[src/rtl/fetch_prefetch_unit.sv]
// Instruction-fetch front end: owns the fetch PC, issues credit-limited requests,
// buffers in-order responses in a prefetch queue and flushes it on redirect.
module fetch_prefetch_unit #(
    parameter int unsigned     XLEN     = 64,
    parameter int unsigned     ILEN     = 32,
    parameter int unsigned     DEPTH    = 4,
    parameter logic [XLEN-1:0] RESET_PC = '0
) (
    input  logic            Clk,
    input  logic            Reset,
    output logic            mem_req_valid,
    input  logic            mem_req_ready,
    output logic [XLEN-1:0] mem_req_addr,
    input  logic            mem_rsp_valid,
    input  logic [ILEN-1:0] mem_rsp_data,
    output logic            instr_valid,
    input  logic            instr_ready,
    output logic [XLEN-1:0] instr_pc,
    output logic [ILEN-1:0] instr_data,
    input  logic            redirect_valid,
    input  logic [XLEN-1:0] redirect_pc,
    output logic            busy
);

    localparam int unsigned     CW         = $clog2(DEPTH + 1);
    localparam int unsigned     PW         = $clog2(DEPTH);
    localparam logic [CW:0]     DEPTH_W    = (CW + 1)'(DEPTH);
    localparam logic [XLEN-1:0] PC_STEP    = XLEN'(4);
    localparam logic [XLEN-1:0] RESET_PC_A = {RESET_PC[XLEN-1:2], 2'b00};

    typedef logic [CW-1:0] cnt_t;
    typedef logic [PW-1:0] ptr_t;

    logic [XLEN-1:0] fetch_pc_q, fetch_pc_d;
    logic [XLEN-1:0] rsp_pc_q, rsp_pc_d;
    ptr_t            wr_ptr_q, wr_ptr_d;
    ptr_t            rd_ptr_q, rd_ptr_d;
    cnt_t            occ_q, occ_d;
    cnt_t            outst_q, outst_d;
    cnt_t            drop_q, drop_d;

    logic [XLEN-1:0] qpc_q   [DEPTH];
    logic [ILEN-1:0] qdata_q [DEPTH];

    logic            issue;
    logic            push;
    logic            pop;
    logic [CW:0]     in_use;
    logic [XLEN-1:0] redirect_pc_a;
    logic            unused_redirect_lsb;

    assign redirect_pc_a       = {redirect_pc[XLEN-1:2], 2'b00};
    assign unused_redirect_lsb = ^redirect_pc[1:0];

    // Queued plus in-flight entries may never exceed DEPTH, so a push always has room.
    assign in_use        = {1'b0, occ_q} + {1'b0, outst_q};
    assign mem_req_valid = Reset && !redirect_valid && (in_use < DEPTH_W);
    assign mem_req_addr  = fetch_pc_q;
    assign issue         = mem_req_valid && mem_req_ready;

    assign instr_valid   = Reset && (occ_q != '0);
    assign instr_pc      = instr_valid ? qpc_q[rd_ptr_q]   : '0;
    assign instr_data    = instr_valid ? qdata_q[rd_ptr_q] : '0;
    assign busy          = Reset && (outst_q != '0);

    assign pop  = instr_valid && instr_ready && !redirect_valid;
    assign push = Reset && mem_rsp_valid && (drop_q == '0) && !redirect_valid;

    always_comb begin
        fetch_pc_d = fetch_pc_q;
        rsp_pc_d   = rsp_pc_q;
        wr_ptr_d   = wr_ptr_q;
        rd_ptr_d   = rd_ptr_q;
        occ_d      = occ_q;
        drop_d     = drop_q;
        outst_d    = outst_q + cnt_t'(issue) - cnt_t'(mem_rsp_valid);

        if (issue) begin
            fetch_pc_d = fetch_pc_q + PC_STEP;
        end

        if (redirect_valid) begin
            // Every request still in flight after this edge must be discarded on return.
            fetch_pc_d = redirect_pc_a;
            rsp_pc_d   = redirect_pc_a;
            wr_ptr_d   = '0;
            rd_ptr_d   = '0;
            occ_d      = '0;
            drop_d     = outst_q - cnt_t'(mem_rsp_valid);
        end else begin
            if (mem_rsp_valid && (drop_q != '0)) begin
                drop_d = drop_q - cnt_t'(1);
            end
            if (push) begin
                wr_ptr_d = wr_ptr_q + ptr_t'(1);
                rsp_pc_d = rsp_pc_q + PC_STEP;
            end
            if (pop) begin
                rd_ptr_d = rd_ptr_q + ptr_t'(1);
            end
            occ_d = occ_q + cnt_t'(push) - cnt_t'(pop);
        end
    end

    always_ff @(posedge Clk) begin
        if (!Reset) begin
            fetch_pc_q <= RESET_PC_A;
            rsp_pc_q   <= RESET_PC_A;
            wr_ptr_q   <= '0;
            rd_ptr_q   <= '0;
            occ_q      <= '0;
            outst_q    <= '0;
            drop_q     <= '0;
        end else begin
            fetch_pc_q <= fetch_pc_d;
            rsp_pc_q   <= rsp_pc_d;
            wr_ptr_q   <= wr_ptr_d;
            rd_ptr_q   <= rd_ptr_d;
            occ_q      <= occ_d;
            outst_q    <= outst_d;
            drop_q     <= drop_d;
        end
    end

    always_ff @(posedge Clk) begin
        if (push) begin
            qpc_q[wr_ptr_q]   <= rsp_pc_q;
            qdata_q[wr_ptr_q] <= mem_rsp_data;
        end
    end

    a_rsp_has_credit: assert property (@(posedge Clk) disable iff (!Reset)
        mem_rsp_valid |-> (outst_q != '0));

endmodule
[config.mk]
export PLATFORM = asap7
export DESIGN_NAME = fetch_prefetch_unit
export DESIGN_NICKNAME = d
export VERILOG_FILES = /design/src/rtl/fetch_prefetch_unit.sv
export SDC_FILE = /design/constraint.sdc
export NUM_CORES = 1
export LEC_CHECK = 0
export BUFFER_PORTS_ARGS = -buffer_cell BUFx4_ASAP7_75t_R
export CAP_MARGIN = 10
export CORE_ASPECT_RATIO = 2
export CORE_MARGIN = 1
export CORE_UTILIZATION = 50
export CORNER = BC
export CTS_BUF_LIST = BUFx8_ASAP7_75t_R
export CTS_CLUSTER_DIAMETER = 10
export DETAILED_ROUTE_END_ITERATION = 7
export PLACE_DENSITY_LB_ADDON = 0.12
export REMOVE_ABC_BUFFERS = 1
export SLEW_MARGIN = 20
export SYNTH_ARGS = -nofsm -noshare
export SYNTH_HDL_FRONTEND = slang
export SYNTH_SLANG_ARGS = --single-unit
[constraint.sdc]
# times in ps, capacitances in fF
create_clock -name Clk -period 420 [get_ports Clk]
set_input_delay 105 -clock Clk [delete_from_list [all_inputs] [get_ports Clk]]
set_output_delay 105 -clock Clk [all_outputs]
set_load 1 [all_outputs]
==> metrics.txt, run 1 <==
CP Launch Type=flop; commonest non-fill, non-tap cell in the layout=DFFHQNx1; number of routed nets with antenna violations=0; H-tree depth=2; wire length on M3=5.12 mm; Worst Path Required=315 ps; post-cts repair resize count=0; Gate Count Post-Synth=3085; # IOs=265; Yosys reg bits=515; clock sink total=515; Yosys Warn Count=1; Layout Area Growth over Synthesis=9.39%; routed wire length=9.74 mm; CTS clk-pin slew, worst paths=14 ps; row count=144; Slew Limit Fails=0; total gr overflow=0; Reg area=150 µm²; pin count of the biggest net entering global routing=95; Critical Path AT=290 ps; CTS Hold Bufs=0; adder-cell share of the synthesized area=0.106%; total die area=889 µm²; Starting DRT DRC Count=577; GR Util All Layers=12.9%; via count=28089; Netlist cell types=38; Worst Tran Pin Value=231 ps; WL M4=994 µm; vias in the first global route=26224; die height=41.2 µm; fill count=3994; DRC violations left=0; core area=760 µm²; outcome=complete, no violations; Slew HR=27.7%; maximum clock path buffer count=3; Non-Filler Instances=3520; first-pass GRT wire length=14.5 mm; sequential fraction of the synthesis area=39.2%; Compound-Gate Fraction of Synth Area=27.0%; Max VDD drop=4210 µV; # placed instances=3430; routed vias/inst=7.98; Post-DP Area=407 µm²; most frequent cells in the layout=513 x DFFHQNx1, 398 x NAND2x1, 346 x OA21x2; RSZ-0062 raised after global routing=no; root buffer cell=BUFx8; CP Class=reg -> out; Hold Violations, Final=0; NumNets Final=3301; skew final=5.13 ps; Fmax achieved=2530 MHz; Tot Pwr=5.39 mW; Clk Latency, worst-skew pair=69 ps; DP HPWL=6.90 mm; HP Class=reg -> reg; routability cong.=0.589; Multi-input gate area=200 µm²; DR pass1 iterations=4; Tmin final=395 ps; area leader, netlist=DFFHQNx1; post-synthesis xor/xnor area fraction=1.67%; Crit Path Max Fanout=22; mapped cell area=384 µm²; largest family of logic cells by synthesized area=compound AO/OA/AOI/OAI gates; final number of setup-violating endpoints=0; WL M2=3.31 mm; post-CTS setup buffer count=0; P_leak=293 nW; starting density of the core=50.5%; Final Util=55.2%; Avg Inst Size Synth=0.124 µm²; simple-gate share of the synthesized area=23.3%; WL per Instance=2.77 µm; Die X=21.6 µm; ratio of cells with drive above 1 in the final layout=38.3%; pwr/cell area=12800 nW/µm²; CP Capture Type=primary output; Max-Cap Viols=0; ant diodes=0; TritonCTS clock tree=done; Tcrit/Tclk final=94.0%; top cell type's share of synthesized area=39.2%; largest cells by area after synthesis=DFFHQNx1 39%, OA21x2 9.2%, NAND2x1 9.1%; PortBufs=258; Design Area, Final=420 µm²; Inserted Clock Buffers=53
-- registers in the layout, indices dropped and copies added, names as in the netlist, named ones only --
name and count:
outst_q 3, occ_q 3, drop_q 3, rd_ptr_q 2, qdata_q 128, wr_ptr_q 2, rsp_pc_q 62, qpc_q 248
mem_req_addr 62
-- per-layer routing --
layer  track usage, %  up-vias  part of all wire [%]
M1                  -    10639                     -
M2               27.2    15473                    34
M3               28.9     1761                    53
M4               2.98      216                    10
M5               3.11        0                   3.2
M6                  0        0                     0
M7                  0        -                     0
-- report_power, final --
group	switching, mW	total (mW)	leakage (nW)	internal [mW]
clock	0.656	1.36	10.3	0.700
sequential	0.331	2.79	80.4	2.45
combinational	0.458	1.25	202	0.789
-- critical path, stage by stage, from the launching register on --
cell	delay [ps]
DFFHQNx1	55
NAND3x1	27
AND2x2	50
BUFx3	35
OA21x2	20
BUFx4	18
-- per-stage QoR --
step	hold slack, ps	worst slack [ps]	setup TNS [ps]
final	37.4	25.2	0
after detailed placement	37.6	53.3	0
after global routing	38.2	10.9	0
after global placement	37.2	55.0	0
after CTS	37.8	17.7	0
after floorplan	36.5	-669	-152431
-- cell usage after synthesis, drive strengths merged --
library cell	number
DFFHQN	515
NAND2	398
OA21	346
INV	296
BUF	277
OA211	212
AND2	196
AO21	187
NOR2	119
AOI21	101
OR4	82
OR3	77
OAI21	39
AND3	35
AO32	35
OR5	32
OR2	31
XNOR2	30
AO22	20
XOR2	10
AND4	9
AO221	8
AOI211	8
NOR3	5
AOI221	3
NAND3	3
AND5	2
AOI22	2
FA	2
AO211	1
AO222	1
OA31	1
OAI22	1
TIELO	1
-- path summary, 6_finish.rpt --
path                                  start           end  cells past startpoint  slack (ps)
worst min-delay path            qpc_q[0][8]   qpc_q[0][8]                      1          37
worst max register to register  rsp_pc_q[2]  rsp_pc_q[60]                      6          94
worst max-delay path               occ_q[1]  instr_pc[41]                      5          25
worst min register to register  qpc_q[0][8]   qpc_q[0][8]                      1          37
-- layout make-up --
cell class / instances / area share [%]
Multi-Input combinational cell: 1996 / 47.7
Timing Repair Buffer: 331 / 8.38
Clock buffer: 64 / 2.67
Sequential cell: 515 / 35.8
Clock inverter: 26 / 0.295
Inverter: 296 / 3.09
Tap cell: 288 / 2.00
Tie cell: 4 / 0.0417
-- kinds of logic (layout without fill, tap and decap cells) --
logic type,after synthesis,count (layout)
and+or+nand+nor,989,989
adders and majority gates,2,2
AOI/OAI and AO/OA,965,965
buffers and inverters,573,717
DFF,515,515
other,1,4
xor gates and xnor gates,40,40
Note: power is estimated with default switching activity, not from simulation.
==> run 2: changes to the inputs <==
--- a/config.mk
+++ b/config.mk
@@ -5,6 +5,7 @@
 export SDC_FILE = /design/constraint.sdc
 export NUM_CORES = 1
 export LEC_CHECK = 0
+export ABC_AREA = 1
 export BUFFER_PORTS_ARGS = -buffer_cell BUFx4_ASAP7_75t_R
 export CAP_MARGIN = 10
 export CORE_ASPECT_RATIO = 2
==> run 2 against run 1 <==
Effect of this change: non-clock buffer count up 6; critical endpoint is now instr_pc[2]; flip-flop and latch count unchanged; register-to-register slack better by 37 ps; sequential power down 15%; highest routed layer unchanged; global-route usage down 0.60 points; power down 12%.
==> metrics.txt, run 2 <==
outcome=complete, no violations; Post-synth top cells=539 x AO21x1, 515 x DFFHQNx1, 513 x NAND2x1; Critical Path AT=301 ps (+11 ps); number of routed nets with antenna violations=0 (unchanged); Design Area, Final=441 µm² (+5.2%); skew final=5.39 ps (+0.257 ps); Final Util=55.1% (-0.080 points); GR Util All Layers=12.3% (-0.60 points); DR pass1 iterations=5 (+1); total die area=933 µm² (+5.0%); WL M2=3.44 mm (+3.9%); most numerous cell in the Yosys netlist=AO21x1; Final WS setup=13.8 ps (-11.3 ps); via count=28990 (+3.2%); top_reg_cell synth=DFFHQNx1; Avg Inst Size Synth=0.123 µm² (-0.81%); pwr/cell area=10800 nW/µm² (-16%); area leader, netlist=DFFHQNx1; commonest non-fill, non-tap cell in the layout=AO21x1; clock sink total=515 (unchanged); Inserted Clock Buffers=54 (+1.9%); Async S/R FF share, synth=0% (unchanged); Slew Limit Fails=0 (unchanged); Most flops, register=qpc_q; Hold Path Stages=2 (+1); CP Class=reg -> out; Post-DP Area=428 µm² (+5.2%); root buffer cell=BUFx8; WL M4=786 µm (-21%); Hold EP=qpc_q[0][38]; Max-Cap Viols=0 (unchanged); Layout Area Growth over Synthesis=9.20%; worst-case reg-to-reg path depth=12 (+6); WL per Instance=2.60 µm (-6.1%); ratio of cells with drive above 1 in the final layout=26.7% (-12 points); TritonCTS clock tree=done; total gr overflow=0 (unchanged); most frequent cells in the layout=539 x AO21x1, 513 x DFFHQNx1, 511 x NAND2x1; Yosys Warn Count=1 (unchanged); # IOs=265 (unchanged); die height=42.2 µm (+2.5%); Slew HR=8.92% (-19 points); ant diodes=0 (unchanged); Clk Latency, worst-skew pair=70 ps (about the same); H-tree depth=2 (unchanged); wire length on M3=5.17 mm (+0.80%); NumNets Final=3523 (+6.7%); Tot Pwr=4.75 mW (-12%); CP Capture Type=primary output; routed vias/inst=7.73 (-3.1%); Crit Path Max Fanout=70 (+220%); register-to-register setup slack=132 ps (+37 ps); DP Worst Slack=28.3 ps (-25.0 ps); hold path start=qpc_q[0][38]; Die X=22.1 µm (+2.4%); starting density of the core=50.5% (about the same); largest cells by area after synthesis=DFFHQNx1 37%, AO21x1 12%, NAND2x1 11%; CTS Hold Bufs=0 (unchanged); max reg flops=248 (unchanged); routability cong.=0.624 (+6.0%); CTS clk-pin slew, worst paths=12 ps (-2 ps); Max VDD drop=4150 µV (-1.2%); final number of setup-violating endpoints=0 (unchanged); Yosys reg bits=515 (unchanged); core area=801 µm² (+5.3%); DRC violations left=0 (unchanged); Tmin final=406 ps (+11.3 ps); Gate Count Post-Synth=3277 (+6.2%); mapped cell area=404 µm² (+5.4%); Worst Path Required=315 ps (about the same); PortBufs=258 (unchanged); vias in the first global route=27430 (+4.6%); HP Class=reg -> reg; CP Launch Type=flop; Starting DRT DRC Count=504 (-13%); Hold Violations, Final=0 (unchanged); RSZ-0062 raised after global routing=no; sequential fraction of the synthesis area=37.2% (-2.0 points); maximum clock path buffer count=3 (unchanged); top cell type's share of synthesized area=37.2% (-2.0 points); Netlist cell types=37 (-2.6%); Fmax achieved=2460 MHz (-2.8%); pin count of the biggest net entering global routing=94 (-1.1%); RR Startpoint=outst_q[1]; Worst Tran Pin Value=291 ps (+60.0 ps); r2r endpoint=outst_q[2]; DP HPWL=6.91 mm (+0.18%); first-pass GRT wire length=14.8 mm (+2.1%); Tcrit/Tclk final=96.7% (+2.7 points); row count=148 (+2.8%); P_leak=279 nW (-4.7%); largest registers=qpc_q (248), qdata_q (128); routed wire length=9.74 mm (about the same)
## run 2: cell count changes after synthesis, moves of 58 or more
cell	previous run	this run
AO21x1	186	539
OA211x2	212	7
AOI21x1	101	247
NOR2x1	119	243
AND2x2	196	79
NAND2x1	398	513
INVx1	296	200
OR3x1	77	7
OAI21x1	39	97
## run 2: critical path: stages (launching register included)
cell	delay (ps)
DFFHQNx3	60
INVx4	23
BUFx10	34
AO21x1	30
AO21x1	17
AOI21x1	10
BUFx4	20
## run 2: how the worst max path moves through the flow
stage / end / depth (start not counted)
3_5_place_dp: occ_q[2] / 13
6_report: instr_pc[2] / 6
3_3_place_gp: outst_q[2] / 14
2_1_floorplan: instr_data[0] / 4
4_1_cts: instr_pc[32] / 6
5_1_grt: instr_pc[32] / 6
## run 2: final cells by class
| cell class | count | area [µm²] |
|---|---|---|
| Clock buffer | 63 | 11.0 |
| Clock inverter | 26 | 1.40 |
| Fill cell | 4258 | 359 |
| Inverter | 204 | 9.13 |
| Multi-Input combinational cell | 2303 | 226 |
| Sequential cell | 515 | 150 |
| Tap cell | 296 | 8.63 |
| Tie cell | 4 | 0.175 |
| Timing Repair Buffer | 337 | 35.1 |
## run 2: stage by stage
stage                     instances  TNS (ps)  hold slack [ps]
after floorplan                3026   -231086             42.4
after global placement         3651         0             43.2
after detailed placement       3651         0             43.4
after CTS                      3740         0             43.8
after global routing           3748         0             44.5
final                          3748         0             43.9
## run 2: cell families after synthesis
family	count (synthesis)	synth area share [%]
other cells	1	0.0108
buf+inv	458	7.03
fa+ha+maj	2	0.101
simple gates	1009	23.2
compound gates	1262	31.4
xor+xnor	30	1.19
flops	515	37.2
## run 2: repair_timing
| item | 4_1_cts | 5_1_grt |
|---|---|---|
| resized for setup | 2 | 1 |
| hold endpoints to repair | 0 | 0 |
| setup buffers | 0 | 8 |
| endpoints found under the setup margin | 3 | 46 |
## run 2: per-layer routing
| metal | vias up | global-route usage, % | part of all wire [%] |
|---|---|---|---|
| M5 | 0 | 3.20 | 3.6 |
| M3 | 1497 | 27.6 | 53 |
| M6 | 0 | 0 | 0 |
| M4 | 225 | 2.38 | 8.1 |
| M2 | 16090 | 26.1 | 35 |
| M7 | - | 0 | 0 |
| M1 | 11178 | - | - |
## run 2: power breakdown
| group | leakage (nW) | internal (mW) | switching (mW) |
|---|---|---|---|
| Clock | 10.3 | 0.693 | 0.663 |
| Combinational | 195 | 0.591 | 0.436 |
| Sequential | 73.8 | 2.19 | 0.182 |
| Total | 279 | 3.47 | 1.28 |
==> run 3: changes to the inputs <==
--- a/config.mk
+++ b/config.mk
@@ -12,7 +12,6 @@
 export CORE_MARGIN = 1
 export CORE_UTILIZATION = 50
 export CORNER = BC
-export CTS_BUF_LIST = BUFx8_ASAP7_75t_R
 export CTS_CLUSTER_DIAMETER = 10
 export DETAILED_ROUTE_END_ITERATION = 7
 export PLACE_DENSITY_LB_ADDON = 0.12
==> run 3 against run 2 <==
Effect of this change: clock skew up 6.0 ps; routed wire length down 0.83%; power down 1.3%; critical endpoint is now instr_pc[61]; critical path type unchanged; highest routed layer unchanged; largest power group unchanged.
==> metrics.txt, run 3 (synthesis results as in run 2) <==
pin count of the biggest net entering global routing=94 (unchanged); P_leak=278 nW (-0.51%); PortBufs=258 (unchanged); Fmax achieved=2450 MHz (-0.38%); Inserted Clock Buffers=24 (-56%); DR pass1 iterations=4 (-1); via count=28731 (-0.89%); final number of setup-violating endpoints=0 (unchanged); register share of total power=50.3% (+0.4 points); most frequent cells in the layout=539 x AO21x1, 513 x DFFHQNx1, 511 x NAND2x1; RSZ-0062 raised after global routing=no; pwr/cell area=10700 nW/µm² (-0.66%); register-to-register setup slack=128 ps (-4 ps); Final WS setup=12.3 ps (-1.56 ps); Slew HR=6.11% (-2.8 points); vias in the first global route=27035 (-1.4%); total die area=933 µm² (unchanged); H-tree depth=1 (-1); Int Power=3.41 mW (-1.7%); Max VDD drop=5590 µV (+35%); maximum clock path buffer count=3 (unchanged); Layout Area Growth over Synthesis=8.52%; Starting DRT DRC Count=469 (-6.9%); Hold EP=qpc_q[0][48]; P_sw=1.28 mW (-0.10%); Max-Cap Viols=0 (unchanged); Hold Slack=43.7 ps (-0.188 ps); starting density of the core=50.5% (unchanged); Logic pwr share=21.9% (+0.3 points); RR Startpoint=outst_q[1]; CTS Hold Bufs=0 (unchanged); die height=42.2 µm (unchanged); routed wire length=9.66 mm (-0.83%); core area=801 µm² (unchanged); routed vias/inst=7.77 (+0.47%); NumNets Final=3487 (-1.0%); DP Worst Slack=28.3 ps (unchanged); Crit Path Max Fanout=52 (-26%); Worst Path Required=315 ps (about the same); max reg flops=248 (unchanged); hold path start=qpc_q[0][48]; TritonCTS clock tree=done; fill count=4233 (-0.59%); worst-case reg-to-reg path depth=12 (unchanged); WL per Instance=2.61 µm (+0.54%); clock sink total=515 (unchanged); routability cong.=0.624 (unchanged); Hold Violations, Final=0 (unchanged); Slew Limit Fails=0 (unchanged); commonest non-fill, non-tap cell in the layout=AO21x1; # IOs=265 (unchanged); Tcrit/Tclk final=97.1% (+0.37 points); total gr overflow=0 (unchanged); Clk Latency, worst-skew pair=79 ps (+9 ps); Hold Path Stages=2 (unchanged); switching share of power=27.3% (+0.32 points); CP Launch Type=flop; GR Util All Layers=12.2% (-0.16 points); root buffer cell=BUFx8; first-pass GRT wire length=14.7 mm (-0.96%); Worst Tran Pin Value=300 ps (+8.98 ps); Die X=22.1 µm (unchanged); DRC violations left=0 (unchanged); clock network fraction of design power=27.8% (-0.7 points); CP Class=reg -> out; skew final=11.4 ps (+5.98 ps); largest registers=qpc_q (248), qdata_q (128); Tmin final=408 ps (+1.56 ps); DP HPWL=6.91 mm (unchanged); CTS clk-pin slew, worst paths=16 ps (+3 ps); outcome=complete, no violations; ratio of cells with drive above 1 in the final layout=26.1% (-0.66 points); r2r endpoint=outst_q[2]; HP Class=reg -> reg; Critical Path AT=303 ps (+2 ps); CP Capture Type=primary output; Most flops, register=qpc_q; ant diodes=0 (unchanged); row count=148 (unchanged); number of routed nets with antenna violations=0 (unchanged)
==> run 3: area by class of cell <==
type	count	area [µm²]	share of cell area, %
Clock inverter	9	0.802	0.183
Sequential cell	515	150	34.3
Timing Repair Buffer	331	34.6	7.88
Clock buffer	35	9.42	2.15
Tap cell	296	8.63	1.97
Tie cell	4	0.175	0.0399
Inverter	204	9.13	2.08
Multi-Input combinational cell	2303	226	51.4
==> run 3: timing repair <==
action / CTS / global route
setup buffers: 2 / 0
endpoints found under the setup margin: 31 / 0
gates resized for setup: 2 / 0
==> run 3: worst max path at each step <==
| stage | from | end | slack (ps) | cells past startpoint |
|---|---|---|---|---|
| floorplan | flop | instr_data[0] | -800 | 4 |
| global placement | Reset | outst_q[2] | 28 | 14 |
| detailed placement | Reset | occ_q[2] | 28 | 13 |
| CTS | flop | instr_pc[32] | 23 | 6 |
| global route | flop | instr_data[22] | 2 | 6 |
| finish | flop | instr_pc[61] | 12 | 6 |
==> run 3: critical path, stage by stage (launching register included) <==
cell and delay [ps]:
DFFHQNx3 55, BUFx3 26, BUFx6f 21, AO21x1 32, AO21x1 18, AOI21x1 8, BUFx4 20
==> run 3: per-layer routing <==
layer  track usage [%]  up-vias  routed length (µm)  share of wire (%)
M7                   0        -                   0                  0
M3                27.5     1468                5150                 53
M5                2.75        0                 303                3.1
M2                26.1    15998                3440                 36
M4                2.06      174                 761                7.9
M1                   -    11091                   -                  -
M6                   0        0                   0                  0
==> run 3: power groups by stage <==
stage / sequential, mW / combinational [mW] / clock (mW)
global route: 2.37 / 1.07 / 1.37
floorplan: 2.41 / 0.902 / 0
finish: 2.36 / 1.03 / 1.30
detailed placement: 2.43 / 1.02 / 0
CTS: 2.36 / 1.02 / 1.32
global placement: 2.42 / 1.01 / 0
==> run 3: per-stage QoR <==
stage	instances	util, %	power [mW]	instance area, µm²	TNS, ps
detailed placement	3651	53.5	3.45	428	0
global route	3697	54.8	4.80	439	0
floorplan	3026	-	3.31	385	-231086
finish	3697	54.8	4.69	439	0
global placement	3651	53.5	3.43	428	0
CTS	3697	54.8	4.70	439	0
